--- config.mk ---
export PLATFORM = ihp-sg13g2
export DESIGN_NAME = ovl_rd_responder
export DESIGN_NICKNAME = d
export VERILOG_FILES = /design/src/rtl/ovl_rd_responder.sv
export SDC_FILE = /design/constraint.sdc
export NUM_CORES = 1
export LEC_CHECK = 0
export BUFFER_PORTS_ARGS = -buffer_cell sg13g2_buf_4
export CAP_MARGIN = 10
export CORE_MARGIN = 30
export CORE_UTILIZATION = 43
export CTS_CLUSTER_DIAMETER = 30
export DETAILED_ROUTE_END_ITERATION = 10
export PLACE_DENSITY = 0.68
export SETUP_SLACK_MARGIN = 0.3
export SYNTH_ARGS = -nofsm -noshare
export SYNTH_HDL_FRONTEND = slang
export SYNTH_SLANG_ARGS = --single-unit
export TNS_END_PERCENT = 30
--- constraint.sdc ---
create_clock -name clk -period 1.2 [get_ports clk]
set_input_delay 0.18 -clock clk [delete_from_list [all_inputs] [get_ports clk]]
set_output_delay 0.18 -clock clk [all_outputs]
set_load 0.005 [all_outputs]
--- src/rtl/ovl_rd_responder.sv ---
// ============================================================================
// Module   : ovl_rd_responder
// Brief    : FIFO-backed responder for the four-phase rd/rd_ack handshake.
//            Optional macro OVL_RD_RESP_ERR_INJECT_EN adds err_inject, which
//            flips data[0] once per transaction to break window stability.
// Revision : 1.0 - initial release
// ============================================================================
`default_nettype none

module ovl_rd_responder #(
    parameter int WIDTH   = 4,
    parameter int DEPTH   = 4,
    parameter int ACK_LAT = 5
) (
    input  logic                       clk,
    input  logic                       reset,
    input  logic                       wr_en,
    input  logic [WIDTH-1:0]           wr_data,
    output logic                       full,
    output logic                       empty,
    output logic [$clog2(DEPTH):0]     count,
    input  logic                       rd,
    output logic                       rd_ack,
    output logic [WIDTH-1:0]           data,
    output logic                       underflow,
    output logic                       overflow,
    output logic                       aborted
`ifdef OVL_RD_RESP_ERR_INJECT_EN
    ,
    input  logic                       err_inject
`endif
);

    localparam int c_AW    = $clog2(DEPTH);
    localparam int c_CW    = c_AW + 1;
    localparam int c_LAT_W = $clog2(ACK_LAT + 1);

    typedef enum logic [1:0] {
        S_IDLE = 2'd0,
        S_WAIT = 2'd1,
        S_ACK  = 2'd2
    } state_t;

    logic [WIDTH-1:0]   r_mem [DEPTH];
    logic [c_AW-1:0]    r_wr_ptr;
    logic [c_AW-1:0]    r_rd_ptr;
    logic [c_CW-1:0]    r_count;
    logic               r_overflow;

    state_t             r_state;
    logic [c_LAT_W-1:0] r_lat_cnt;
    logic               r_rd_ack;
    logic [WIDTH-1:0]   r_data;
    logic               r_underflow;
    logic               r_aborted;

    logic               w_full;
    logic               w_empty;
    logic               w_pop;
    logic               w_push;

    assign w_full  = (r_count == c_CW'(DEPTH));
    assign w_empty = (r_count == '0);
    assign w_pop   = (r_state == S_IDLE) && rd && !w_empty;
    // A pop in the same cycle frees a slot, so a push into a full FIFO still lands.
    assign w_push  = wr_en && (!w_full || w_pop);

    always_ff @(posedge clk) begin
        if (w_push) begin
            r_mem[r_wr_ptr] <= wr_data;
        end
    end

    always_ff @(posedge clk or posedge reset) begin
        if (reset) begin
            r_wr_ptr   <= '0;
            r_rd_ptr   <= '0;
            r_count    <= '0;
            r_overflow <= 1'b0;
        end else begin
            r_overflow <= wr_en && !w_push;
            if (w_push) begin
                r_wr_ptr <= r_wr_ptr + 1'b1;
            end
            if (w_pop) begin
                r_rd_ptr <= r_rd_ptr + 1'b1;
            end
            if (w_push && !w_pop) begin
                r_count <= r_count + 1'b1;
            end else if (w_pop && !w_push) begin
                r_count <= r_count - 1'b1;
            end
        end
    end

`ifdef OVL_RD_RESP_ERR_INJECT_EN
    logic r_inj_done;
`endif

    always_ff @(posedge clk or posedge reset) begin
        if (reset) begin
            r_state     <= S_IDLE;
            r_lat_cnt   <= '0;
            r_rd_ack    <= 1'b0;
            r_data      <= '0;
            r_underflow <= 1'b0;
            r_aborted   <= 1'b0;
`ifdef OVL_RD_RESP_ERR_INJECT_EN
            r_inj_done  <= 1'b0;
`endif
        end else begin
            r_underflow <= 1'b0;
            r_aborted   <= 1'b0;
            case (r_state)
                S_IDLE: begin
                    if (rd) begin
                        if (w_empty) begin
                            r_underflow <= 1'b1;
                        end else begin
                            r_data <= r_mem[r_rd_ptr];
                        end
                        r_lat_cnt <= c_LAT_W'(ACK_LAT);
                        r_state   <= S_WAIT;
`ifdef OVL_RD_RESP_ERR_INJECT_EN
                        r_inj_done <= 1'b0;
`endif
                    end
                end
                S_WAIT: begin
                    if (!rd) begin
                        r_aborted <= 1'b1;
                        r_state   <= S_IDLE;
                    end else if (r_lat_cnt == c_LAT_W'(1)) begin
                        r_rd_ack <= 1'b1;
                        r_state  <= S_ACK;
                    end else begin
                        r_lat_cnt <= r_lat_cnt - 1'b1;
                    end
`ifdef OVL_RD_RESP_ERR_INJECT_EN
                    if (err_inject && !r_inj_done) begin
                        r_data[0]  <= ~r_data[0];
                        r_inj_done <= 1'b1;
                    end
`endif
                end
                S_ACK: begin
                    if (!rd) begin
                        r_rd_ack <= 1'b0;
                        r_state  <= S_IDLE;
                    end
                end
                default: begin
                    r_state  <= S_IDLE;
                    r_rd_ack <= 1'b0;
                end
            endcase
        end
    end

    assign full      = w_full;
    assign empty     = w_empty;
    assign count     = r_count;
    assign rd_ack    = r_rd_ack;
    assign data      = r_data;
    assign underflow = r_underflow;
    assign overflow  = r_overflow;
    assign aborted   = r_aborted;

endmodule

`default_nettype wire

==> results of run 1 <==
critical path, stage by stage (launching register included):
cell and delay [ps]:
dfrbpq_2 200, inv_4 30, or3_2 230, o21ai_1 120, buf_2 140, mux2_1 170
timing repair:
action | in CTS | in global routing
gates cloned | 0 | 0
pin swaps | 4 | 2
setup endpoints to repair | 31 | 29
gates resized for setup | 10 | 1
setup buffers | 9 | 3
per-stage QoR:
stage | cell area, sq um | util (%)
after detailed placement | 3410 | 51.7
after global routing | 3700 | 56.2
final | 3700 | 56.2
after global placement | 3410 | 51.7
after floorplan | 3110 | -
after CTS | 3670 | 55.7
logic make-up after synthesis:
kind of cell    Yosys count  share of synthesized area (%)
flops                    36                           59.1
other cells               1                          0.243
buf+inv                  12                           2.55
simple gates             33                           10.5
mux                      26                           18.6
xor+xnor                  6                           2.92
compound gates           19                           6.08
layout by cell type (no fill, tap or decap), drive strengths merged:
cell type  netlist  layout
a21o             1       1
nand2b           1       1
xor2             1       1
nor2b            1       1
or3              1       1
nor3             9       9
or4              1       1
xnor2            5       5
a21oi            5       5
buf              4      49
and3             2       2
o21ai           12      12
nand2            3       3
nand3            2       2
a221oi           1       1
inv              8      12
and2             5       5
mux4             4       4
dfrbpq          36      36
mux2            22      22
nor2             8       8
tiehi            1      16
registers in the layout, indices dropped and copies added, names as in the netlist:
signal / count
r_mem: 16
data: 4
count: 3
r_lat_cnt: 3
r_rd_ptr: 2
r_state: 2
r_wr_ptr: 2
aborted: 1
overflow: 1
rd_ack: 1
underflow: 1
how the worst min path moves through the flow:
stage / start / end
floorplan: rd / aborted$_DFF_PP0_
global placement: r_lat_cnt[2]$_DFFE_PP0P_ / r_lat_cnt[2]$_DFFE_PP0P_
detailed placement: r_lat_cnt[2]$_DFFE_PP0P_ / r_lat_cnt[2]$_DFFE_PP0P_
CTS: rd / aborted$_DFF_PP0_
global route: rd / aborted$_DFF_PP0_
finish: rd / aborted$_DFF_PP0_
power by group:
part | switching, W | total [W] | internal, W
clock network | 0.000277 | 0.000562 | 0.000284
logic | 0.000442 | 0.00125 | 0.000808
registers | 0.000271 | 0.00264 | 0.00237
total | 0.000990 | 0.00445 | 0.00346
metal layers:
layer	global-route usage (%)	wire length [microns]	vias to the layer above
Metal4	0	30	0
Metal1	-	-	610
Metal2	9.59	2890	546
Metal3	5.57	2130	10
Metal5	0	0	-
cell type report:
type | instances | area, sq um | area share (%)
tie cells | 16 | 116 | 3.14
clock buffers | 9 | 131 | 3.53
multi-input cells | 84 | 1140 | 30.9
repair buffers | 40 | 468 | 12.6
flip-flops and latches | 36 | 1770 | 47.8
clock inverters | 4 | 21.8 | 0.588
inverters | 8 | 50.8 | 1.37
==> summary.md, run 1 <==
| Metric | Value |
|---|---|
| Critical Path RT | 1310 ps |
| Pre-CTS setup slack | about 110 ps |
| Worst Setup End Kind | flop |
| Largest net degree at the start of global routing | 9 |
| Seq/Total Area, Yosys | 59.1% |
| Total power | 0.00445 W |
| Most frequent cell after synthesis | dfrbpq_1 |
| Fmax | 1010 MHz |
| Via count | 1166 |
| Number of global-route vias before repair | 1228 |
| Reg2reg end | r_mem[1][3]$_DFFE_PP_ |
| DR DRC count | 0 |
| Clock transition at the registers of the reported paths | 40 ps |
| R2r worst-path depth | 5 |
| Worst Hold Class | in -> reg |
| Worst r2r src | count[2]$_DFFE_PP0P_ |
| Cells after Synth | about 130 |
| Final worst setup slack | 208 ps |
| Fin. Hold Viols | 0 |
| Final Skew | 2.84 ps |
| RSZ-0062 raised after global routing | yes |
| Synth warn | 1 |
| Pins over their fanout limit | 0 |
| Commonest cells post-synth | dfrbpq_1, mux2_1, o21ai_1 |
| Fin crit period | 992 ps |
| Placed cell count | 172 |
| Critical Path Source | count[2]$_DFFE_PP0P_ |
| Hpwl dp | 3.74 mm |
| Clock Root Buffer | buf_4 |
| Slew Viols, Final | 0 |
| DR pass1 iterations | 4 |
| Post-CTS Hold Fix Bufs | 0 |
| Total Nets Final | 203 |
| Die width | 143 microns |
| DIE HEIGHT | between 100 and 150 microns |
| Layout Cells excl Fill | 197 |
| Number of H-tree levels | 3 |
| GRT Overall Usage | 3.68% |
| Maximum vdd ir drop | 0.00913 V |
| Sink Count | 36 |
| Crit Path Max Fanout | 8 |
| Core Footprint | 6590 sq um |
| Flops & latches, synth | 36 |
| Area of the die | 20500 sq um |
| IO Count | 21 |
| I/O Buffers | 20 |
| Cell variety after synth | 26 |
| Pleak | 206 nW |
| Tightest Pin Transition | 252 ps |
| Clk buf depth | 2 |
| Antenna diodes | 0 |
| Max-cap check violation count | 0 |
| Startpoint types | flop |
| Setup total negative slack | 0 ps |
| Filler cell count | 347 |
| Layout cell share with drive strength beyond 1 | between 20% and 30% |
| GR Overflow Total | 0 |
| Period utilization | 82.7% |
| Wire per inst | 25.6 microns |
| Via density | 5.92 |
| N_taps | 0 |
| Power density over the cells | 1200 nW/um^2 |
| Syn-to-layout area delta | 24.1% |
| Setup slack, reg-to-reg | 210 ps |
| Final setup vio count | 0 |
| Starting Density | 45.3% |
| Synth area leaders | dfrbpq_1, mux2_1, mux4_1 |
| CP arrival | 1100 ps |
| Syn Area/Cell | 22.4 sq um |
| Area leader, netlist | dfrbpq_1 |
| Initial antenna violation count | 0 |
| CTS tree | built |
| Min Hold Slack | 109 ps |
| Syn Std Cell Area | 2980 sq um |
| TritonCTS Buffers | 9 |
| # rows | 21 |
| Top-area cell type share of the netlist area | 59.1% |
| WS Path Type | reg -> reg |
| First-pass GRT wire length | 8.01 mm |
| Global placement routability congestion | slightly above 0.5 |
| Slew headroom | 89.9% |
| Crit path capture | r_mem[1][3]$_DFFE_PP_ |
| Initial DRC count | 51 |
| WHS Path Cells | 2 |
| Antenna-violating nets left | 0 |
| Post-synth top flop | dfrbpq_1 |
| Worst-Skew Late Latency | 220 ps |
| Total wire length | 5.05 mm |
| Status | finished clean |
No activity file was read; power rests on OpenSTA's default activity.
==> inputs of run 2 (changes only) <==
Clock period 1.2 ns to 1 ns, I/O delays scaled along.
==> summary.md, run 2 (synthesis results as in run 1) <==
| Metric | Value |
|---|---|
| Status | finished, violations left |
| Failing checks | negative setup slack |
| Number of H-tree levels | 3 (unchanged) |
| Top cell family by delay on the critical path | buffers and inverters |
| WS Path Type | reg -> reg |
| Syn-to-layout area delta | 28.5% |
| First-pass GRT wire length | 8.46 mm (+5.6%) |
| TritonCTS Buffers | 9 (unchanged) |
| Area of the die | 20500 sq um (unchanged) |
| Via count | 1175 (+0.77%) |
| CP arrival | 1120 ps (+20 ps) |
| Clock network power share | 12.2% (-0.4 points) |
| Most frequent cells in the layout | dfrbpq_1, buf_4, mux2_1 |
| Core Util, Final | 58.1% (+2.0 points) |
| Hpwl dp | 4.01 mm (+7.2%) |
| Final Skew | 1.88 ps (-0.961 ps) |
| Core Footprint | 6590 sq um (unchanged) |
| Critical path, cell by cell | inv_4, or3_1, buf_2, o21ai_1, buf_2, mux2_1 |
| CP most frequent cell | buf_2 |
| Tightest Pin Transition | 252 ps (-0.220 ps) |
| Clock Root Buffer | buf_4 |
| Top reg by flops | r_mem |
| GRT Overall Usage | 3.82% (+0.15 points) |
| Worst path slowest cell | dfrbpq_2 |
| Sequential power share | 57.8% (-1.5 points) |
| Total Nets Final | 204 (+0.49%) |
| Comb pwr share | 30.0% (+1.9 points) |
| Critical Path RT | 1100 ps (-210 ps) |
| Layout Cells excl Fill | 198 (+0.51%) |
| Initial antenna violation count | 0 (unchanged) |
| Most common cell after layout, fill and taps aside | dfrbpq_1 |
| Placed cell count | 179 (+4.1%) |
| Wire per inst | 27.5 microns (+7.4%) |
| DR pass1 iterations | 4 (unchanged) |
| Number of global-route vias before repair | 1247 (+1.5%) |
| Clk buf depth | 2 (unchanged) |
| Slew headroom | 90.0% (about the same) |
| Slew Viols, Final | 0 (unchanged) |
| Pre-CTS setup slack | 3.80 ps (-103 ps) |
| Worst Setup End Kind | flop |
| Pleak | 200 nW (-2.9%) |
| Min Hold Slack | 78.1 ps (-31.3 ps) |
| Initial DRC count | 39 (-24%) |
| Global placement routability congestion | 0.508 (-1.1%) |
| Antenna-violating nets left | 0 (unchanged) |
| Maximum vdd ir drop | 0.0110 V (+20%) |
| Fmax | 988 MHz (-2.0%) |
| Max-cap check violation count | 0 (unchanged) |
| DR DRC count | 0 (unchanged) |
| Power density over the cells | 1440 nW/um^2 (+20%) |
| RSZ-0062 raised after global routing | yes |
| Final worst setup slack | -12.6 ps (-221 ps) |
| Startpoint types | flop |
| Sw Ratio | 22.5% (+0.28 points) |
| Total power | 0.00552 W (+24%) |
| P_int | 0.00428 W (+23%) |
| Antenna diodes | 0 (unchanged) |
| # rows | 21 (unchanged) |
| IO Count | 21 (unchanged) |
| DIE HEIGHT | 143 microns (unchanged) |
| Worst Hold Class | in -> reg |
| CTS tree | built |
| Period utilization | 101% (+19 points) |
| Fin crit period | 1010 ps (+20.7 ps) |
| Final setup vio count | 8 (+8) |
| Worst path bufs/invs | 3 (+1) |
| Total wire length | 5.45 mm (+7.9%) |
| Worst-Skew Late Latency | 220 ps (about the same) |
| GR Overflow Total | 0 (unchanged) |
| Layout cell share with drive strength beyond 1 | 32.3% (+8.0 points) |
| Clock transition at the registers of the reported paths | 40 ps (about the same) |
| I/O Buffers | 20 (unchanged) |
| Sw power | 0.00124 W (+26%) |
| N_taps | 0 (unchanged) |
| Number of flip-flops under the largest register name | 16 (unchanged) |
| Die width | 143 microns (unchanged) |
| Sink Count | 36 (unchanged) |
| Crit Path Max Fanout | 4 (-4) |
| Fin. Hold Viols | 0 (unchanged) |
| Filler cell count | 343 (-1.2%) |
| Starting Density | 45.3% (unchanged) |
| Pins over their fanout limit | 0 (unchanged) |
| Critical Path Max Stage Delay | 200 ps (-30 ps) |
| Via density | 5.93 (+0.26%) |
| Largest net degree at the start of global routing | 9 (unchanged) |
## run 2: cell types whose count changed in the layout (fill, tap and decap cells not counted), moves of 2 or more
cell / change
dfrbpq_1: -3
buf_2: +4
buf_8: +6
nor3_2: +2
nor3_1: -2
buf_1: -8
dfrbpq_2: +3
## run 2: path summary, 6_finish.rpt
check / startpoint / endpoint / slack, ps / cells past startpoint
min: rd / aborted$_DFF_PP0_ / 80 / 2
max in group asynchronous: reset / count[1]$_DFFE_PP0P_ / 500 / 3
min in group asynchronous: reset / r_state[0]$_DFFE_PP0P_ / 320 / 2
max: count[2]$_DFFE_PP0P_ / r_mem[2][0]$_DFFE_PP_ / -10 / 6
min reg2reg: r_wr_ptr[0]$_DFFE_PP0P_ / r_wr_ptr[0]$_DFFE_PP0P_ / 320 / 1
max reg2reg: count[2]$_DFFE_PP0P_ / r_mem[2][0]$_DFFE_PP_ / -10 / 6
## run 2: layout make-up
type	instances	area, sq um	area share (%)
timing repair buffer	41	573	15.0
clock buffer	9	131	3.41
inverter	8	50.8	1.33
clock inverter	4	21.8	0.568
sequential	36	1770	46.3
multi-input combinational	84	1160	30.4
tie	16	116	3.03
## run 2: stage by stage
stage | area (sq um) | TNS [ps]
finish | 3830 | -56.4
global route | 3830 | -684
CTS | 3760 | -123
detailed placement | 3490 | 0
global placement | 3490 | 0
floorplan | 3110 | 0
## run 2: power groups by stage
stage          Clock, W  Combinational, W  Sequential [W]
5_1_grt        0.000743           0.00179         0.00325
6_report       0.000672           0.00166         0.00319
3_3_place_gp          0           0.00142         0.00317
3_5_place_dp          0           0.00147         0.00319
2_1_floorplan         0          0.000980         0.00307
4_1_cts        0.000691           0.00156         0.00318
## run 2: timing repair
item	in CTS	in global routing
setup endpoints to repair	40	44
setup buffers	5	1
pin swaps	11	8
endpoints found under the hold margin	0	0
hold buffers	0	0
resized for setup	15	14
## run 2: per-layer routing
| metal | routed length [microns] | global-route usage (%) |
|---|---|---|
| Metal2 | 3100 | 9.98 |
| Metal3 | 2230 | 5.78 |
| Metal4 | 118 | 0.0226 |
| Metal5 | 0 | 0 |
## run 2: worst reg2reg max path, stage by stage (launching register included)
cell	delay, ps
dfrbpq_2	200
inv_4	30
or3_1	170
buf_2	100
o21ai_1	80
buf_2	140
mux2_1	170
==> inputs of run 3 (changes only) <==
Settings changed: BUFFER_PORTS_ARGS -buffer_cell sg13g2_buf_4 to default, CORE_UTILIZATION 43 to 40, DONT_BUFFER_PORTS from default to 1, PLACE_DENSITY 0.68 to 0.61.
==> summary.md, run 3 (synthesis results as in run 1) <==
| Metric | Value |
|---|---|
| Fmax | 1040 MHz (+5.4%) |
| Die width | 146 microns (+2.1%) |
| Global placement routability congestion | 0.490 (-3.5%) |
| Power density over the cells | 1480 nW/um^2 (+3.0%) |
| Pre-CTS setup slack | 17.8 ps (+14.0 ps) |
| DIE HEIGHT | 146 microns (+2.1%) |
| CP arrival | 1070 ps (-50 ps) |
| Worst Setup End Kind | flop |
| Antenna diodes | 0 (unchanged) |
| Pins over their fanout limit | 0 (unchanged) |
| Period utilization | 96.0% (-5.2 points) |
| # rows | 22 (+4.8%) |
| IO Count | 21 (unchanged) |
| Final Skew | 6.65 ps (+4.77 ps) |
| Metal4 routed wirelength | 49 microns (-58%) |
| Core Footprint | 7150 sq um (+8.4%) |
| Metal3 WL | 2.17 mm (-2.5%) |
| Filler cell count | 393 (+15%) |
| WL Metal2 | 2.93 mm (-5.5%) |
| Critical Path Source | count[2]$_DFFE_PP0P_ |
| DR DRC count | 0 (unchanged) |
| Min-delay src | rd |
| Sw Ratio | 22.4% (-0.13 points) |
| Number of H-tree levels | 3 (unchanged) |
| Clock transition at the registers of the reported paths | 40 ps (about the same) |
| WS Path Type | reg -> reg |
| Slew Viols, Final | 0 (unchanged) |
| Starting Density | 41.7% (-3.5 points) |
| Initial antenna violation count | 0 (unchanged) |
| DR pass1 iterations | 4 (unchanged) |
| Top reg by flops | r_mem |
| Sink Count | 36 (unchanged) |
| Number of flip-flops under the largest register name | 16 (unchanged) |
| Worst-Skew Late Latency | 230 ps (about the same) |
| Hpwl dp | 3.58 mm (-11%) |
| Clock network power share | 13.8% (+1.6 points) |
| Comb pwr share | 25.6% (-4.4 points) |
| Tightest Pin Transition | 256 ps (+4.25 ps) |
| Crit Path Max Fanout | 5 (+1) |
| P_int | 0.00408 W (-4.5%) |
| Status | finished clean |
| GRT Overall Usage | 3.31% (-0.51 points) |
| RSZ-0062 raised after global routing | yes |
| Wire per inst | 28.3 microns (+2.8%) |
| Clk buf depth | 2 (unchanged) |
| Number of global-route vias before repair | 1112 (-11%) |
| Final setup vio count | 0 (-8) |
| GR Overflow Total | 0 (unchanged) |
| Sequential power share | 60.6% (+2.8 points) |
| Via count | 1089 (-7.3%) |
| First-pass GRT wire length | 7.68 mm (-9.3%) |
| Maximum vdd ir drop | 0.00837 V (-24%) |
| Via density | 5.98 (+0.83%) |
| I/O Buffers | 0 (-100%) |
| Layout cell share with drive strength beyond 1 | 22.5% (-9.8 points) |
| Sw power | 0.00118 W (-5.2%) |
| Worst r2r src | count[2]$_DFFE_PP0P_ |
| Initial DRC count | 35 (-10%) |
| Min Hold Slack | 25.1 ps (-53.0 ps) |
| Slew headroom | 89.8% (-0.17 points) |
| Startpoint types | flop |
| Syn-to-layout area delta | 18.9% |
| Most frequent cells in the layout | dfrbpq_1, mux2_1, tiehi |
| Pleak | 247 nW (+23%) |
| CTS tree | built |
| N_taps | 0 (unchanged) |
| Most common cell after layout, fill and taps aside | dfrbpq_1 |
| Setup total negative slack | 0 ps (+56.4 ps) |
| DR top layer | Metal4 |
| Max-cap check violation count | 0 (unchanged) |
| Area of the die | 21400 sq um (+4.3%) |
| Critical Path RT | 1110 ps (about the same) |
| Fin crit period | 960 ps (-52.2 ps) |
| Total wire length | 5.15 mm (-5.5%) |
| Largest net degree at the start of global routing | 10 (+1) |
| Total Nets Final | 185 (-9.3%) |
| TritonCTS Buffers | 9 (unchanged) |
| Fin. Hold Viols | 0 (unchanged) |
| Worst Hold Class | in -> reg |
| Antenna-violating nets left | 0 (unchanged) |
| Final worst setup slack | 39.6 ps (+52.2 ps) |
| Clock Root Buffer | buf_4 |
## run 3: power groups by stage
stage                     sequential (W)  combinational [W]  clock (W)
after detailed placement         0.00321            0.00117          0
after floorplan                  0.00307           0.000980          0
after global placement           0.00319            0.00115          0
final                            0.00319            0.00135   0.000726
after global routing             0.00326            0.00145   0.000809
after CTS                        0.00319            0.00122   0.000746
## run 3: final timing paths
path | endpoint | slack, ps | cells after the start
hold reg to reg | r_lat_cnt[2]$_DFFE_PP0P_ | 300 | 1
setup reg to reg | r_mem[3][2]$_DFFE_PP_ | 40 | 5
hold / removal | r_state[1]$_DFFE_PP0P_ | 30 | 1
max in group asynchronous | r_wr_ptr[1]$_DFFE_PP0P_ | 580 | 2
min in group asynchronous | data[1]$_DFFE_PP0P_ | 190 | 1
setup / recovery | r_mem[3][2]$_DFFE_PP_ | 40 | 5
## run 3: repair_timing
| action | 4_1_cts | 5_1_grt |
|---|---|---|
| hold buffers | 1 | 0 |
| hold endpoints to repair | 1 | 0 |
| setup buffers | 4 | 1 |
| pin swaps | 4 | 11 |
| resized for setup | 5 | 24 |
| endpoints found under the setup margin | 39 | 40 |
## run 3: per-layer routing
| layer | GRT usage [%] | vias up |
|---|---|---|
| Metal4 | 0 | 0 |
| Metal5 | 0 | - |
| Metal2 | 8.32 | 497 |
| Metal1 | - | 579 |
| Metal3 | 5.27 | 13 |
## run 3: critical path: stages (launching register included)
cell and delay, ps:
dfrbpq_2 210, inv_4 30, or3_1 180, o21ai_1 110, buf_2 140, mux2_1 170
## run 3: metrics by stage
stage | utilization (%) | instances | power, W | area, sq um
2_1_floorplan | - | 148 | 0.00405 | 3110
3_3_place_gp | 44.7 | 160 | 0.00434 | 3200
3_5_place_dp | 44.7 | 160 | 0.00438 | 3200
4_1_cts | 48.0 | 181 | 0.00516 | 3430
5_1_grt | 49.6 | 182 | 0.00552 | 3550
6_report | 49.6 | 182 | 0.00526 | 3550
## run 3: area by class of cell
class | instances | area (sq um) | area share [%]
inverters | 8 | 56.2 | 1.59
tie cells | 16 | 116 | 3.27
flip-flops and latches | 36 | 1770 | 49.9
clock inverters | 4 | 21.8 | 0.614
repair buffers | 22 | 274 | 7.72
multi-input cells | 84 | 1160 | 32.6
clock buffers | 12 | 152 | 4.30
